### config.mk
export PLATFORM = ihp-sg13g2
export DESIGN_NAME = mem0_rd_arbiter_flat
export DESIGN_NICKNAME = d
export VERILOG_FILES = /design/src/rtl/mem0_pkg.sv /design/src/rtl/mem0_rd_arbiter_if.sv /design/src/rtl/mem0_rd_arbiter_rr_arbiter.sv /design/src/rtl/mem0_rd_arbiter.sv /design/src/flat_wrapper.sv
export SDC_FILE = /design/constraint.sdc
export NUM_CORES = 1
export LEC_CHECK = 0
export BUFFER_PORTS_ARGS = -buffer_cell sg13g2_buf_2
export CAP_MARGIN = 20
export CELL_PAD_IN_SITES_DETAIL_PLACEMENT = 2
export CELL_PAD_IN_SITES_GLOBAL_PLACEMENT = 2
export CORE_AREA = 17 17 476 479
export DETAILED_ROUTE_END_ITERATION = 7
export DIE_AREA = 0 0 493 496
export PLACE_DENSITY = 0.52
export SYNTH_ARGS = -nofsm -noshare
export SYNTH_HDL_FRONTEND = slang
export SYNTH_HIERARCHICAL = 1
export SYNTH_SLANG_ARGS = --single-unit
### constraint.sdc
create_clock -name ap_clk -period 3.4 [get_ports ap_clk]
set_input_delay 0.17 -clock ap_clk [delete_from_list [all_inputs] [get_ports ap_clk]]
set_output_delay 0.17 -clock ap_clk [all_outputs]
set_load 0.03 [all_outputs]
### src/rtl/mem0_pkg.sv
// Shared mem0 AXI4 constants, default widths and AR stage state type.
// Latency: none (package).
// Backpressure: n/a; reused by the read and write arbiters.
package mem0_pkg;

  localparam int MEM0_ADDR_W = 64;
  localparam int MEM0_DATA_W = 512;
  localparam int MEM0_ID_W   = 6;

  localparam logic [2:0] AXI_SIZE_64B      = 3'b110;
  localparam logic [1:0] AXI_BURST_INCR    = 2'b01;
  localparam logic       AXI_LOCK_NORMAL   = 1'b0;
  localparam logic [3:0] AXI_CACHE_DEFAULT = 4'b0011;
  localparam logic [2:0] AXI_PROT_DEFAULT  = 3'b000;
  localparam logic [3:0] AXI_QOS_DEFAULT   = 4'b0000;

  typedef enum logic {
    ST_EMPTY = 1'b0,
    ST_FULL  = 1'b1
  } ar_stage_e;

  // Outstanding-burst counter update: simultaneous inc/dec cancel out,
  // and a stray decrement at zero is ignored rather than wrapping.
  function automatic logic [7:0] cnt_next(input logic [7:0] cnt,
                                          input logic       inc,
                                          input logic       dec);
    logic [7:0] n;
    n = cnt;
    if (inc && !dec) begin
      n = cnt + 8'd1;
    end else if (dec && !inc && (cnt != 8'd0)) begin
      n = cnt - 8'd1;
    end
    return n;
  endfunction

endpackage

### src/rtl/mem0_rd_arbiter_if.sv
// Requester-side and mem0-side read channel bundles for the read arbiter.
// Latency: none (wiring only).
// Backpressure: AR valid/ready and R valid/ready carried per bundle.
interface mem0_req_if
  import mem0_pkg::*;
#(
  parameter int NREQ   = 4,
  parameter int ADDR_W = MEM0_ADDR_W,
  parameter int DATA_W = MEM0_DATA_W
) ();

  logic [NREQ-1:0]        req_arvalid;
  logic [NREQ-1:0]        req_arready;
  logic [NREQ*ADDR_W-1:0] req_araddr;
  logic [NREQ*8-1:0]      req_arlen;
  logic [NREQ-1:0]        req_rvalid;
  logic [NREQ-1:0]        req_rready;
  logic [DATA_W-1:0]      req_rdata;
  logic                   req_rlast;
  logic [1:0]             req_rresp;

  // Read engines side.
  modport master (
    output req_arvalid, req_araddr, req_arlen, req_rready,
    input  req_arready, req_rvalid, req_rdata, req_rlast, req_rresp
  );

  // Arbiter side.
  modport slave (
    input  req_arvalid, req_araddr, req_arlen, req_rready,
    output req_arready, req_rvalid, req_rdata, req_rlast, req_rresp
  );

endinterface

interface mem0_axi_rd_if
  import mem0_pkg::*;
#(
  parameter int ADDR_W = MEM0_ADDR_W,
  parameter int DATA_W = MEM0_DATA_W,
  parameter int ID_W   = MEM0_ID_W
) ();

  logic              mem0_ARVALID;
  logic              mem0_ARREADY;
  logic [ADDR_W-1:0] mem0_ARADDR;
  logic [7:0]        mem0_ARLEN;
  logic [ID_W-1:0]   mem0_ARID;
  logic [2:0]        mem0_ARSIZE;
  logic [1:0]        mem0_ARBURST;
  logic              mem0_ARLOCK;
  logic [3:0]        mem0_ARCACHE;
  logic [2:0]        mem0_ARPROT;
  logic [3:0]        mem0_ARQOS;
  logic              mem0_RVALID;
  logic              mem0_RREADY;
  logic [DATA_W-1:0] mem0_RDATA;
  logic [ID_W-1:0]   mem0_RID;
  logic              mem0_RLAST;
  logic [1:0]        mem0_RRESP;

  // Arbiter side (AXI master).
  modport master (
    output mem0_ARVALID, mem0_ARADDR, mem0_ARLEN, mem0_ARID, mem0_ARSIZE,
           mem0_ARBURST, mem0_ARLOCK, mem0_ARCACHE, mem0_ARPROT, mem0_ARQOS,
           mem0_RREADY,
    input  mem0_ARREADY, mem0_RVALID, mem0_RDATA, mem0_RID, mem0_RLAST,
           mem0_RRESP
  );

  // Memory / wrapper side (AXI slave).
  modport slave (
    input  mem0_ARVALID, mem0_ARADDR, mem0_ARLEN, mem0_ARID, mem0_ARSIZE,
           mem0_ARBURST, mem0_ARLOCK, mem0_ARCACHE, mem0_ARPROT, mem0_ARQOS,
           mem0_RREADY,
    output mem0_ARREADY, mem0_RVALID, mem0_RDATA, mem0_RID, mem0_RLAST,
           mem0_RRESP
  );

endinterface

### src/rtl/mem0_rd_arbiter_rr_arbiter.sv
// Round-robin one-hot grant among N requests, priority after last grant.
// Latency: combinational grant; pointer moves on the accepting clock edge.
// Backpressure: pointer only advances when the grant is accepted.
module rr_arbiter #(
  parameter  int N     = 4,
  localparam int IDX_W = (N > 1) ? $clog2(N) : 1
) (
  input  logic             clk,
  input  logic             rst_n,
  input  logic [N-1:0]     i_req,
  input  logic             i_accept,
  output logic [N-1:0]     o_gnt,
  output logic [IDX_W-1:0] o_gnt_idx
);

  logic [IDX_W-1:0] r_last;
  logic [N-1:0]     w_gnt;
  logic [IDX_W-1:0] w_idx;
  logic             w_found;

  // Scan requests starting just after the last winner, wrapping mod N.
  always_comb begin
    w_gnt   = '0;
    w_idx   = '0;
    w_found = 1'b0;
    for (int off = 1; off <= N; off++) begin
      automatic int               t = int'(r_last) + off;
      automatic logic [IDX_W-1:0] k;
      if (t >= N) t = t - N;
      k = IDX_W'(t);
      if (!w_found && i_req[k]) begin
        w_found  = 1'b1;
        w_gnt[k] = 1'b1;
        w_idx    = k;
      end
    end
  end

  // Remember the accepted winner; reset value gives index 0 first priority.
  always_ff @(posedge clk) begin
    if (!rst_n) begin
      r_last <= IDX_W'(N - 1);
    end else if (i_accept && w_found) begin
      r_last <= w_idx;
    end
  end

  assign o_gnt     = w_gnt;
  assign o_gnt_idx = w_idx;

endmodule

### src/rtl/mem0_rd_arbiter.sv
// Shares mem0 AR/R among NREQ read engines; ARID = requester, R routed by RID.
// Latency: AR handshake -> mem0_ARVALID next cycle; R path combinational.
// Backpressure: one-entry AR stage holds on !ARREADY; R stalls per RID's rready.
module mem0_rd_arbiter
  import mem0_pkg::*;
#(
  parameter int NREQ    = 4,
  parameter int ADDR_W  = MEM0_ADDR_W,
  parameter int DATA_W  = MEM0_DATA_W,
  parameter int ID_W    = MEM0_ID_W,
  parameter int MAX_OUT = 8
) (
  input  logic          ap_clk,
  input  logic          ap_rst_n,
  mem0_req_if.slave     req,
  mem0_axi_rd_if.master mem0,
  output logic          rid_err
);

  localparam int         IDX_W   = (NREQ > 1) ? $clog2(NREQ) : 1;
  localparam logic [7:0] MAX_CNT = 8'(MAX_OUT);

  // AR stage and bookkeeping state
  ar_stage_e         r_state;
  logic              r_arvalid;
  logic [ADDR_W-1:0] r_araddr;
  logic [7:0]        r_arlen;
  logic [ID_W-1:0]   r_arid;
  logic [7:0]        r_out_cnt [NREQ];
  logic              r_rid_err;

  logic              w_slot_free;
  logic [NREQ-1:0]   w_elig;
  logic [NREQ-1:0]   w_arb_req;
  logic [NREQ-1:0]   w_gnt;
  logic [IDX_W-1:0]  w_gnt_idx;
  logic              w_accept;
  logic [ADDR_W-1:0] w_sel_addr;
  logic [7:0]        w_sel_len;
  logic [ID_W-1:0]   w_sel_id;
  logic [NREQ-1:0]   w_rid_hit;
  logic              w_rid_ok;
  logic              w_rid_rdy;
  logic              w_rready;
  logic [NREQ-1:0]   w_dec;

  // Slot can take a new burst if empty or its current burst leaves now.
  assign w_slot_free = (r_state == ST_EMPTY) || mem0.mem0_ARREADY;

  // Requesters at their outstanding cap drop out; nothing is granted in reset.
  always_comb begin
    w_elig    = '0;
    w_arb_req = '0;
    for (int i = 0; i < NREQ; i++) begin
      w_elig[i] = req.req_arvalid[i] && (r_out_cnt[i] < MAX_CNT);
    end
    if (ap_rst_n && w_slot_free) begin
      w_arb_req = w_elig;
    end
  end

  rr_arbiter #(
    .N (NREQ)
  ) u_rr (
    .clk       (ap_clk),
    .rst_n     (ap_rst_n),
    .i_req     (w_arb_req),
    .i_accept  (w_accept),
    .o_gnt     (w_gnt),
    .o_gnt_idx (w_gnt_idx)
  );

  // A grant is a handshake: arready is the grant and arvalid is already high.
  assign w_accept        = |w_gnt;
  assign req.req_arready = w_gnt;

  // Pick the winner's address/length slice; ARID is its zero-extended index.
  always_comb begin
    w_sel_addr = '0;
    w_sel_len  = '0;
    w_sel_id   = '0;
    w_sel_id[IDX_W-1:0] = w_gnt_idx;
    for (int i = 0; i < NREQ; i++) begin
      if (w_gnt[i]) begin
        w_sel_addr = req.req_araddr[i*ADDR_W +: ADDR_W];
        w_sel_len  = req.req_arlen[i*8 +: 8];
      end
    end
  end

  // One-entry AR output stage: load on grant, drain on ARREADY.
  always_ff @(posedge ap_clk) begin
    if (!ap_rst_n) begin
      r_state   <= ST_EMPTY;
      r_arvalid <= 1'b0;
      r_araddr  <= '0;
      r_arlen   <= '0;
      r_arid    <= '0;
    end else begin
      case (r_state)
        ST_EMPTY: begin
          if (w_accept) begin
            r_state   <= ST_FULL;
            r_arvalid <= 1'b1;
            r_araddr  <= w_sel_addr;
            r_arlen   <= w_sel_len;
            r_arid    <= w_sel_id;
          end
        end
        ST_FULL: begin
          if (mem0.mem0_ARREADY) begin
            if (w_accept) begin
              r_araddr <= w_sel_addr;
              r_arlen  <= w_sel_len;
              r_arid   <= w_sel_id;
            end else begin
              r_state   <= ST_EMPTY;
              r_arvalid <= 1'b0;
            end
          end
        end
        default: begin
          r_state   <= ST_EMPTY;
          r_arvalid <= 1'b0;
        end
      endcase
    end
  end

  assign mem0.mem0_ARVALID = r_arvalid;
  assign mem0.mem0_ARADDR  = r_araddr;
  assign mem0.mem0_ARLEN   = r_arlen;
  assign mem0.mem0_ARID    = r_arid;
  assign mem0.mem0_ARSIZE  = AXI_SIZE_64B;
  assign mem0.mem0_ARBURST = AXI_BURST_INCR;
  assign mem0.mem0_ARLOCK  = AXI_LOCK_NORMAL;
  assign mem0.mem0_ARCACHE = AXI_CACHE_DEFAULT;
  assign mem0.mem0_ARPROT  = AXI_PROT_DEFAULT;
  assign mem0.mem0_ARQOS   = AXI_QOS_DEFAULT;

  // Decode RID; an ID matching no requester leaves w_rid_hit all zero.
  always_comb begin
    w_rid_hit = '0;
    w_rid_rdy = 1'b0;
    for (int i = 0; i < NREQ; i++) begin
      if (mem0.mem0_RID == ID_W'(i)) begin
        w_rid_hit[i] = 1'b1;
        w_rid_rdy    = req.req_rready[i];
      end
    end
  end

  assign w_rid_ok = |w_rid_hit;
  // Unknown IDs are accepted and dropped so the R channel never wedges.
  assign w_rready = ap_rst_n && (w_rid_ok ? w_rid_rdy : 1'b1);

  assign mem0.mem0_RREADY = w_rready;
  assign req.req_rvalid   = (ap_rst_n && mem0.mem0_RVALID) ? w_rid_hit : '0;
  assign req.req_rdata    = mem0.mem0_RDATA;
  assign req.req_rlast    = mem0.mem0_RLAST;
  assign req.req_rresp    = mem0.mem0_RRESP;

  assign w_dec = (mem0.mem0_RVALID && w_rready && mem0.mem0_RLAST) ? w_rid_hit : '0;

  // Outstanding bursts: +1 on AR grant, -1 on the burst's last R beat.
  always_ff @(posedge ap_clk) begin
    if (!ap_rst_n) begin
      for (int i = 0; i < NREQ; i++) begin
        r_out_cnt[i] <= '0;
      end
    end else begin
      for (int i = 0; i < NREQ; i++) begin
        r_out_cnt[i] <= cnt_next(r_out_cnt[i], w_gnt[i], w_dec[i]);
      end
    end
  end

  // Sticky flag for any beat whose RID maps to no requester.
  always_ff @(posedge ap_clk) begin
    if (!ap_rst_n) begin
      r_rid_err <= 1'b0;
    end else if (mem0.mem0_RVALID && !w_rid_ok) begin
      r_rid_err <= 1'b1;
    end
  end

  assign rid_err = r_rid_err;

endmodule

### src/flat_wrapper.sv
// flat-port wrapper written by rule: the top's interface ports become plain ports
module mem0_rd_arbiter_flat import mem0_pkg::*;
#(
  parameter int NREQ    = 4,
  parameter int ADDR_W  = MEM0_ADDR_W,
  parameter int DATA_W  = MEM0_DATA_W,
  parameter int ID_W    = MEM0_ID_W,
  parameter int MAX_OUT = 8
)
  (ap_clk, ap_rst_n, rid_err, req_req_arvalid, req_req_araddr, req_req_arlen, req_req_rready, req_req_arready, req_req_rvalid, req_req_rdata, req_req_rlast, req_req_rresp, mem0_mem0_ARVALID, mem0_mem0_ARADDR, mem0_mem0_ARLEN, mem0_mem0_ARID, mem0_mem0_ARSIZE, mem0_mem0_ARBURST, mem0_mem0_ARLOCK, mem0_mem0_ARCACHE, mem0_mem0_ARPROT, mem0_mem0_ARQOS, mem0_mem0_RREADY, mem0_mem0_ARREADY, mem0_mem0_RVALID, mem0_mem0_RDATA, mem0_mem0_RID, mem0_mem0_RLAST, mem0_mem0_RRESP);
  mem0_req_if #(.NREQ(NREQ), .ADDR_W(ADDR_W), .DATA_W(DATA_W)) req_i ();
  mem0_axi_rd_if #(.ADDR_W(ADDR_W), .DATA_W(DATA_W), .ID_W(ID_W)) mem0_i ();
  input  logic ap_clk;
  input  logic ap_rst_n;
  output logic rid_err;
  input wire logic [$bits(req_i.req_arvalid)-1:0] req_req_arvalid;
  input wire logic [$bits(req_i.req_araddr)-1:0] req_req_araddr;
  input wire logic [$bits(req_i.req_arlen)-1:0] req_req_arlen;
  input wire logic [$bits(req_i.req_rready)-1:0] req_req_rready;
  output wire logic [$bits(req_i.req_arready)-1:0] req_req_arready;
  output wire logic [$bits(req_i.req_rvalid)-1:0] req_req_rvalid;
  output wire logic [$bits(req_i.req_rdata)-1:0] req_req_rdata;
  output wire logic [$bits(req_i.req_rlast)-1:0] req_req_rlast;
  output wire logic [$bits(req_i.req_rresp)-1:0] req_req_rresp;
  output wire logic [$bits(mem0_i.mem0_ARVALID)-1:0] mem0_mem0_ARVALID;
  output wire logic [$bits(mem0_i.mem0_ARADDR)-1:0] mem0_mem0_ARADDR;
  output wire logic [$bits(mem0_i.mem0_ARLEN)-1:0] mem0_mem0_ARLEN;
  output wire logic [$bits(mem0_i.mem0_ARID)-1:0] mem0_mem0_ARID;
  output wire logic [$bits(mem0_i.mem0_ARSIZE)-1:0] mem0_mem0_ARSIZE;
  output wire logic [$bits(mem0_i.mem0_ARBURST)-1:0] mem0_mem0_ARBURST;
  output wire logic [$bits(mem0_i.mem0_ARLOCK)-1:0] mem0_mem0_ARLOCK;
  output wire logic [$bits(mem0_i.mem0_ARCACHE)-1:0] mem0_mem0_ARCACHE;
  output wire logic [$bits(mem0_i.mem0_ARPROT)-1:0] mem0_mem0_ARPROT;
  output wire logic [$bits(mem0_i.mem0_ARQOS)-1:0] mem0_mem0_ARQOS;
  output wire logic [$bits(mem0_i.mem0_RREADY)-1:0] mem0_mem0_RREADY;
  input wire logic [$bits(mem0_i.mem0_ARREADY)-1:0] mem0_mem0_ARREADY;
  input wire logic [$bits(mem0_i.mem0_RVALID)-1:0] mem0_mem0_RVALID;
  input wire logic [$bits(mem0_i.mem0_RDATA)-1:0] mem0_mem0_RDATA;
  input wire logic [$bits(mem0_i.mem0_RID)-1:0] mem0_mem0_RID;
  input wire logic [$bits(mem0_i.mem0_RLAST)-1:0] mem0_mem0_RLAST;
  input wire logic [$bits(mem0_i.mem0_RRESP)-1:0] mem0_mem0_RRESP;
  assign req_i.req_arvalid = req_req_arvalid;
  assign req_i.req_araddr = req_req_araddr;
  assign req_i.req_arlen = req_req_arlen;
  assign req_i.req_rready = req_req_rready;
  assign req_req_arready = req_i.req_arready;
  assign req_req_rvalid = req_i.req_rvalid;
  assign req_req_rdata = req_i.req_rdata;
  assign req_req_rlast = req_i.req_rlast;
  assign req_req_rresp = req_i.req_rresp;
  assign mem0_mem0_ARVALID = mem0_i.mem0_ARVALID;
  assign mem0_mem0_ARADDR = mem0_i.mem0_ARADDR;
  assign mem0_mem0_ARLEN = mem0_i.mem0_ARLEN;
  assign mem0_mem0_ARID = mem0_i.mem0_ARID;
  assign mem0_mem0_ARSIZE = mem0_i.mem0_ARSIZE;
  assign mem0_mem0_ARBURST = mem0_i.mem0_ARBURST;
  assign mem0_mem0_ARLOCK = mem0_i.mem0_ARLOCK;
  assign mem0_mem0_ARCACHE = mem0_i.mem0_ARCACHE;
  assign mem0_mem0_ARPROT = mem0_i.mem0_ARPROT;
  assign mem0_mem0_ARQOS = mem0_i.mem0_ARQOS;
  assign mem0_mem0_RREADY = mem0_i.mem0_RREADY;
  assign mem0_i.mem0_ARREADY = mem0_mem0_ARREADY;
  assign mem0_i.mem0_RVALID = mem0_mem0_RVALID;
  assign mem0_i.mem0_RDATA = mem0_mem0_RDATA;
  assign mem0_i.mem0_RID = mem0_mem0_RID;
  assign mem0_i.mem0_RLAST = mem0_mem0_RLAST;
  assign mem0_i.mem0_RRESP = mem0_mem0_RRESP;
  mem0_rd_arbiter #(.NREQ(NREQ), .ADDR_W(ADDR_W), .DATA_W(DATA_W), .ID_W(ID_W), .MAX_OUT(MAX_OUT)) u_core (.ap_clk(ap_clk), .ap_rst_n(ap_rst_n), .req(req_i), .mem0(mem0_i), .rid_err(rid_err));
endmodule
==> flow_summary_export.csv, run 1 <==
group,metric,value,unit
drt,ant_nets,0,
timing,tightest_slew,0.459,ns
floorplan,fp.dieH,496,microns
global_routing,grt_pass1_vias,10983,
critical_path,critPathSlowestCell,"nor2b_1",
critical_path,cp.arrival,2.85,ns
synthesis,synth_seq_cells,111,
global_routing,grt_usage,7.90,%
global_routing,antenna_found_initial,9,
clock_network,clk_pin_slew,0.03,ns
critical_path,path_buf_inv,5,
floorplan,taps,0,
placed_design,dp_slack,0.665,ns
global_routing,grt_pass1_wl,181,mm
timing,rsz0062_at_grt,"false",
timing,finalMaxSlewViolations,0,
drt,drt_wl_total,156,mm
clock_network,cts_tree,"built",
synthesis,synthFlopType,"dfrbpq_1",
pwr,p_total,0.00430,W
clock_network,post-cts-setup-buffers,0,
clock_network,cts_buffers,17,
synthesis,yosysUniqueCellTypes,39,
timing,final-hold-violation-count,0,
floorplan,die_area,245000,sq um
clock_network,clk_latency,0.26,ns
synthesis,synthesis.area,17500,sq um
timing,setup_tns,0,ns
timing,fmax,366,MHz
timing,post-route-period-util,80.3,%
synthesis,ys_seq_area_share,31.0,%
timing,relSlewSlack,81.7,%
drt,vias_per_cell,6.59,
run_status,violations,"max-fanout violations",
critical_path,crit_fanout,8,
layout,drive_above_1_share,28.7,%
pwr,p_leak,11900,nW
clock_network,cts.sinks,111,
run_status,status,"complete, but fails checks",
synthesis,yosysWarnings,5,
clock_network,post_cts_resized,0,
placed_design,dp.cells,1502,
critical_path,cp_data_required_time,3.52,ns
synthesis,synth.avg_cell_area,11.7,sq um
placed_design,hpwlAfterDp,141,mm
floorplan,coreArea,210000,sq um
timing,final-setup-viol-count,0,
placed_design,place_area,18300,sq um
drt,vias,10022,
pwr,ir_worst_vdd,0.00176,V
layout,final_common_cell,"buf_2",
layout,num_antenna_cells,0,
layout,nFillCells,16289,
layout,seq_area,5440,sq um
floorplan,rows,121,
floorplan,ios,1442,
critical_path,max_stage_delay,0.24,ns
timing,period_needed,2.73,ns
drt,drc,0,
critical_path,crit_chain,"nor4_1 > nor2b_1 > and3_1 > buf_1 > nor2_1 > o21ai_1 > a21oi_1 > or2_1 > nor3_2 > inv_1 > nand2_1 > buf_2 > buf_1 > buf_1 > nor3_1 > a21oi_1 > nor2_1",
clock_network,max-clock-path-buffers,2,
clock_network,htree_levels,4,
clock_network,cts_root_buf,"buf_16",
hold_path,worstHoldPathType,"primary input to flop",
critical_path,cpMostUsedCell,"buf_1",
clock_network,ctsHoldBuffers,0,
layout,finish.instance_area,19000,sq um
floorplan,die_w,493,microns
layout,fin_nets,2342,
placed_design,gp_congestion,0.680,
layout,multi_input_area,7250,sq um
pwr,power_density,226,nW/um^2
drt,wl_per_cell,102,microns
critical_path,cp_top_family,"simple AND/OR/NAND/NOR gates",
drt,drtIter0Drc,807,
timing,drv_fanout,1,
critical_path,worstSetupPathType,"flop to flop",
timing,finalWorstSetupSlack,0.670,ns
synthesis,syn_inst,1492,
layout,stdcell_count,1520,
critical_path,endpoint_kind,"flop",
global_routing,grt_max_degree,17,
layout,area_growth,8.72,%
critical_path,start_kind,"flop",
layout,final_cell_mix,"buf_2 (404), nor2_1 (118), tiehi (116)",
run,max_cap_violations,0,
drt,first_pass_iters,5,
floorplan,initial_core_util,8.36,%
placed_design,portBuffers,392,
timing,fin_skew,0.0223,ns
global_routing,grt-ovfl-total,0,
==> synth_stat cells (all sizes together) (9+ instances only) <==
cell type / instances / area (sq um)
and2: 16 / 145
nand3b: 10 / 127
a21oi: 87 / 795
a221oi: 76 / 1100
dfrbpq: 111 / 5440
and3: 10 / 127
buf: 635 / 4720
nor3: 93 / 851
o21ai: 96 / 871
nand4: 13 / 142
nand2: 25 / 185
nor2: 119 / 867
nand2b: 82 / 744
nor4: 11 / 163
nand3: 9 / 81.6
xnor2: 14 / 203
inv: 17 / 92.5
nor2b: 11 / 99.8
==> kinds of logic (layout without fill, tap and decap cells) <==
group                  Yosys count  count (layout)  synth area share, %
buffers and inverters          652             551                 27.4
AND/OR/NAND/NOR                422             422                 21.8
AO/OA/AOI/OAI                  273             273                 16.7
flip-flops                     111             111                 31.0
XOR/XNOR                        22              22                 1.82
multiplexers                     9               9                 1.05
other                            3             132                0.124
==> area by class of cell <==
class / instances / share of cell area, %
clock buffer: 17 / 4.05
tie: 132 / 5.03
timing repair buffer: 516 / 23.8
clock inverter: 1 / 0.0286
sequential: 111 / 28.6
multi-input combinational: 726 / 38.1
inverter: 17 / 0.486
==> final timing paths <==
check / start / to / slack [ns] / depth (start not counted)
worst max-delay path: u_core/r_out_cnt[1][3]$_SDFFE_PN0P_ / u_core/mem0.mem0_ARADDR[8]$_SDFFE_PN0P_ / 0.67 / 17
worst min-delay path: ap_rst_n / u_core/mem0.mem0_ARID[1]$_SDFFE_PN0P_ / 0.13 / 2
worst max register to register: u_core/r_out_cnt[1][3]$_SDFFE_PN0P_ / u_core/mem0.mem0_ARADDR[8]$_SDFFE_PN0P_ / 0.67 / 17
worst min register to register: u_core/rid_err$_SDFFE_PN0P_ / u_core/rid_err$_SDFFE_PN0P_ / 0.28 / 2
==> layer usage <==
metal | wire length (microns) | global-route usage [%]
Metal5 | 2440 | 0.389
Metal4 | 15900 | 3.56
Metal2 | 67100 | 15.5
Metal3 | 70300 | 12.7
==> where the power goes <==
group | internal (W) | switching (W)
logic | 0.000382 | 0.000716
registers | 0.00194 | 0.0000610
clock network | 0.000725 | 0.000468
==> per-stage QoR <==
step / util [%] / hold slack, ns
floorplan: - / 0.287
global placement: 8.71 / 0.277
detailed placement: 8.71 / 0.280
CTS: 9.08 / 0.00189
global route: 9.08 / 0.0385
finish: 9.08 / 0.130
==> sequential cells by signal, summed over array words and instances (netlist names) <==
register and flops:
u_core/r_out_cnt 32, u_core/rid_err 1, u_core/r_state 1, u_core/mem0.mem0_ARVALID 1, u_core/u_rr/r_last 2, u_core/mem0.mem0_ARLEN 8
u_core/mem0.mem0_ARADDR 64, u_core/mem0.mem0_ARID 2
No activity file was read; power rests on OpenSTA's default activity.
==> run 2, diff against run 1 <==
--- a/config.mk
+++ b/config.mk
@@ -9,10 +9,10 @@
 export CAP_MARGIN = 20
 export CELL_PAD_IN_SITES_DETAIL_PLACEMENT = 2
 export CELL_PAD_IN_SITES_GLOBAL_PLACEMENT = 2
-export CORE_AREA = 17 17 476 479
+export CORE_AREA = 17 17 480 483
 export DETAILED_ROUTE_END_ITERATION = 7
-export DIE_AREA = 0 0 493 496
-export PLACE_DENSITY = 0.52
+export DIE_AREA = 0 0 497 500
+export PLACE_DENSITY = 0.53
 export SYNTH_ARGS = -nofsm -noshare
 export SYNTH_HDL_FRONTEND = slang
 export SYNTH_HIERARCHICAL = 1
==> constraint.sdc (replaced) <==
create_clock -name ap_clk -period 2.5 [get_ports ap_clk]
set_input_delay 0.125 -clock ap_clk [delete_from_list [all_inputs] [get_ports ap_clk]]
set_output_delay 0.125 -clock ap_clk [all_outputs]
set_load 0.03 [all_outputs]
==> flow_summary_export.csv, run 2 (same netlist as run 1, synthesis figures left out) <==
group,metric,value,unit
run_status,status,"complete, but fails checks",
run_status,violations,"max-fanout violations",
clock_network,cts_tree,"built",
floorplan,initial_core_util,8.21,%
placed_design,portBuffers,392,
pwr,switching_share,29.1,%
pwr,pwr-share-clk,27.3,%
timing,fin_skew,0.0144,ns
clock_network,cts_root_buf,"buf_16",
floorplan,die_area,249000,sq um
global_routing,grt_max_degree,17,
layout,final_util,9.39,%
hold_path,min_from,"ap_rst_n",
floorplan,taps,0,
clock_network,max-clock-path-buffers,2,
floorplan,ios,1442,
layout,largest_reg_flops,64,
pwr,p_seq_share,45.6,%
clock_network,cts_buffers,17,
global_routing,grt_usage,8.14,%
timing,hold_slack,0.119,ns
clock_network,cts.sinks,111,
global_routing,antenna_found_initial,12,
placed_design,gp_congestion,0.794,
global_routing,grt_pass1_vias,11374,
drt,ant_nets,0,
placed_design,hpwlAfterDp,147,mm
pwr,internal-power,0.00422,W
pwr,combPwrFrac,27.1,%
timing,finalMaxSlewViolations,0,
critical_path,crit_fanout,7,
drt,drt_wl_total,161,mm
pwr,power_density,298,nW/um^2
layout,num_antenna_cells,0,
timing,post-route-period-util,90.8,%
floorplan,rows,122,
floorplan,coreArea,213000,sq um
critical_path,setup.worst_path.start,"u_core/r_out_cnt[2][3]$_SDFFE_PN0P_",
clock_network,htree_levels,4,
floorplan,fp.dieH,500,microns
hold_path,worstHoldPathType,"primary input to flop",
placed_design,dp_slack,-0.0954,ns
pwr,p_switching,0.00174,W
layout,final_common_cell,"buf_2",
timing,period_needed,2.27,ns
timing,final-hold-violation-count,0,
layout,area_growth,14.4,%
drt,first_pass_iters,5,
timing,fmax,440,MHz
critical_path,cp_data_required_time,2.64,ns
floorplan,die_w,497,microns
run,max_cap_violations,0,
critical_path,endpoint_kind,"flop",
timing,finalWorstSetupSlack,0.229,ns
timing,drv_fanout,1,
layout,drive_above_1_share,30.4,%
critical_path,start_kind,"flop",
timing,final-setup-viol-count,0,
drt,drc,0,
timing,tightest_slew,0.552,ns
critical_path,cp.arrival,2.41,ns
drt,wl_per_cell,102,microns
pwr,p_total,0.00597,W
global_routing,grt_pass1_wl,190,mm
clock_network,clk_latency,0.26,ns
critical_path,worstSetupPathType,"flop to flop",
clock_network,clk_pin_slew,0.03,ns
layout,final_cell_mix,"buf_2 (418), nor2_1 (117), tiehi (116)",
global_routing,grt-ovfl-total,0,
drt,vias_per_cell,6.44,
pwr,p_leak,12100,nW
drt,drtIter0Drc,683,
layout,fin_nets,2407,
drt,vias,10212,
pwr,ir_worst_vdd,0.00664,V
timing,relSlewSlack,78.0,%
critical_path,rr_startpoint,"u_core/r_out_cnt[2][3]$_SDFFE_PN0P_",
==> run 2: worst paths after layout <==
path / to / slack, ns / depth (start not counted)
worst min register to register: u_core/rid_err$_SDFFE_PN0P_ / 0.29 / 2
worst min-delay path: u_core/mem0.mem0_ARVALID$_SDFFE_PN0P_ / 0.12 / 2
worst max-delay path: u_core/mem0.mem0_ARADDR[24]$_SDFFE_PN0P_ / 0.23 / 16
worst max register to register: u_core/mem0.mem0_ARADDR[24]$_SDFFE_PN0P_ / 0.23 / 16
==> run 2: final cells by class <==
type	instances	area, sq um
fillers	16509	193000
multi-input cells	726	7320
repair buffers	581	5460
flip-flops and latches	111	5440
tie cells	132	958
clock buffers	17	771
inverters	17	92.5
clock inverters	1	5.44
==> run 2: worst max-delay path: stages, from the launching register on <==
cell	delay [ns]
dfrbpq_1	0.23
nor4_2	0.18
nor2b_1	0.15
and3_2	0.20
nor2_1	0.06
o21ai_1	0.11
a21oi_2	0.11
buf_1	0.10
inv_1	0.06
nand2_1	0.10
buf_8	0.12
buf_4	0.11
o21ai_1	0.09
dlygate4sd3_1	0.39
nor3_1	0.04
a21oi_1	0.07
nor2_1	0.04
==> run 2: per-layer routing <==
| metal | up-vias | wire (microns) | GRT usage, % |
|---|---|---|---|
| Metal3 | 444 | 71700 | 13.1 |
| Metal5 | - | 3090 | 0.517 |
| Metal1 | 4661 | - | - |
| Metal2 | 5023 | 70900 | 16.0 |
| Metal4 | 84 | 15700 | 3.44 |
==> run 2: timing repair <==
item                                    4_1_cts  5_1_grt
endpoints found under the setup margin        5       67
endpoints found under the hold margin        23        0
hold buffers                                 28        0
pin swaps                                     2        9
setup buffers                                 0        7
resized for setup                             6       21
==> run 2: per-stage QoR <==
| stage | cell area, sq um | cells | setup TNS [ns] |
|---|---|---|---|
| finish | 20000 | 1585 | 0 |
| global route | 20000 | 1585 | -0.0359 |
| CTS | 19900 | 1578 | 0 |
| detailed placement | 18700 | 1532 | -0.254 |
| global placement | 18700 | 1532 | -0.137 |
| floorplan | 18500 | 1621 | 0 |
==> run 2: power by group through the flow <==
stage / Sequential (W) / Combinational [W] / Clock, W
finish: 0.00272 / 0.00162 / 0.00163
global route: 0.00274 / 0.00181 / 0.00179
CTS: 0.00272 / 0.00165 / 0.00172
detailed placement: 0.00275 / 0.00162 / 0
global placement: 0.00275 / 0.00161 / 0
floorplan: 0.00284 / 0.00122 / 0
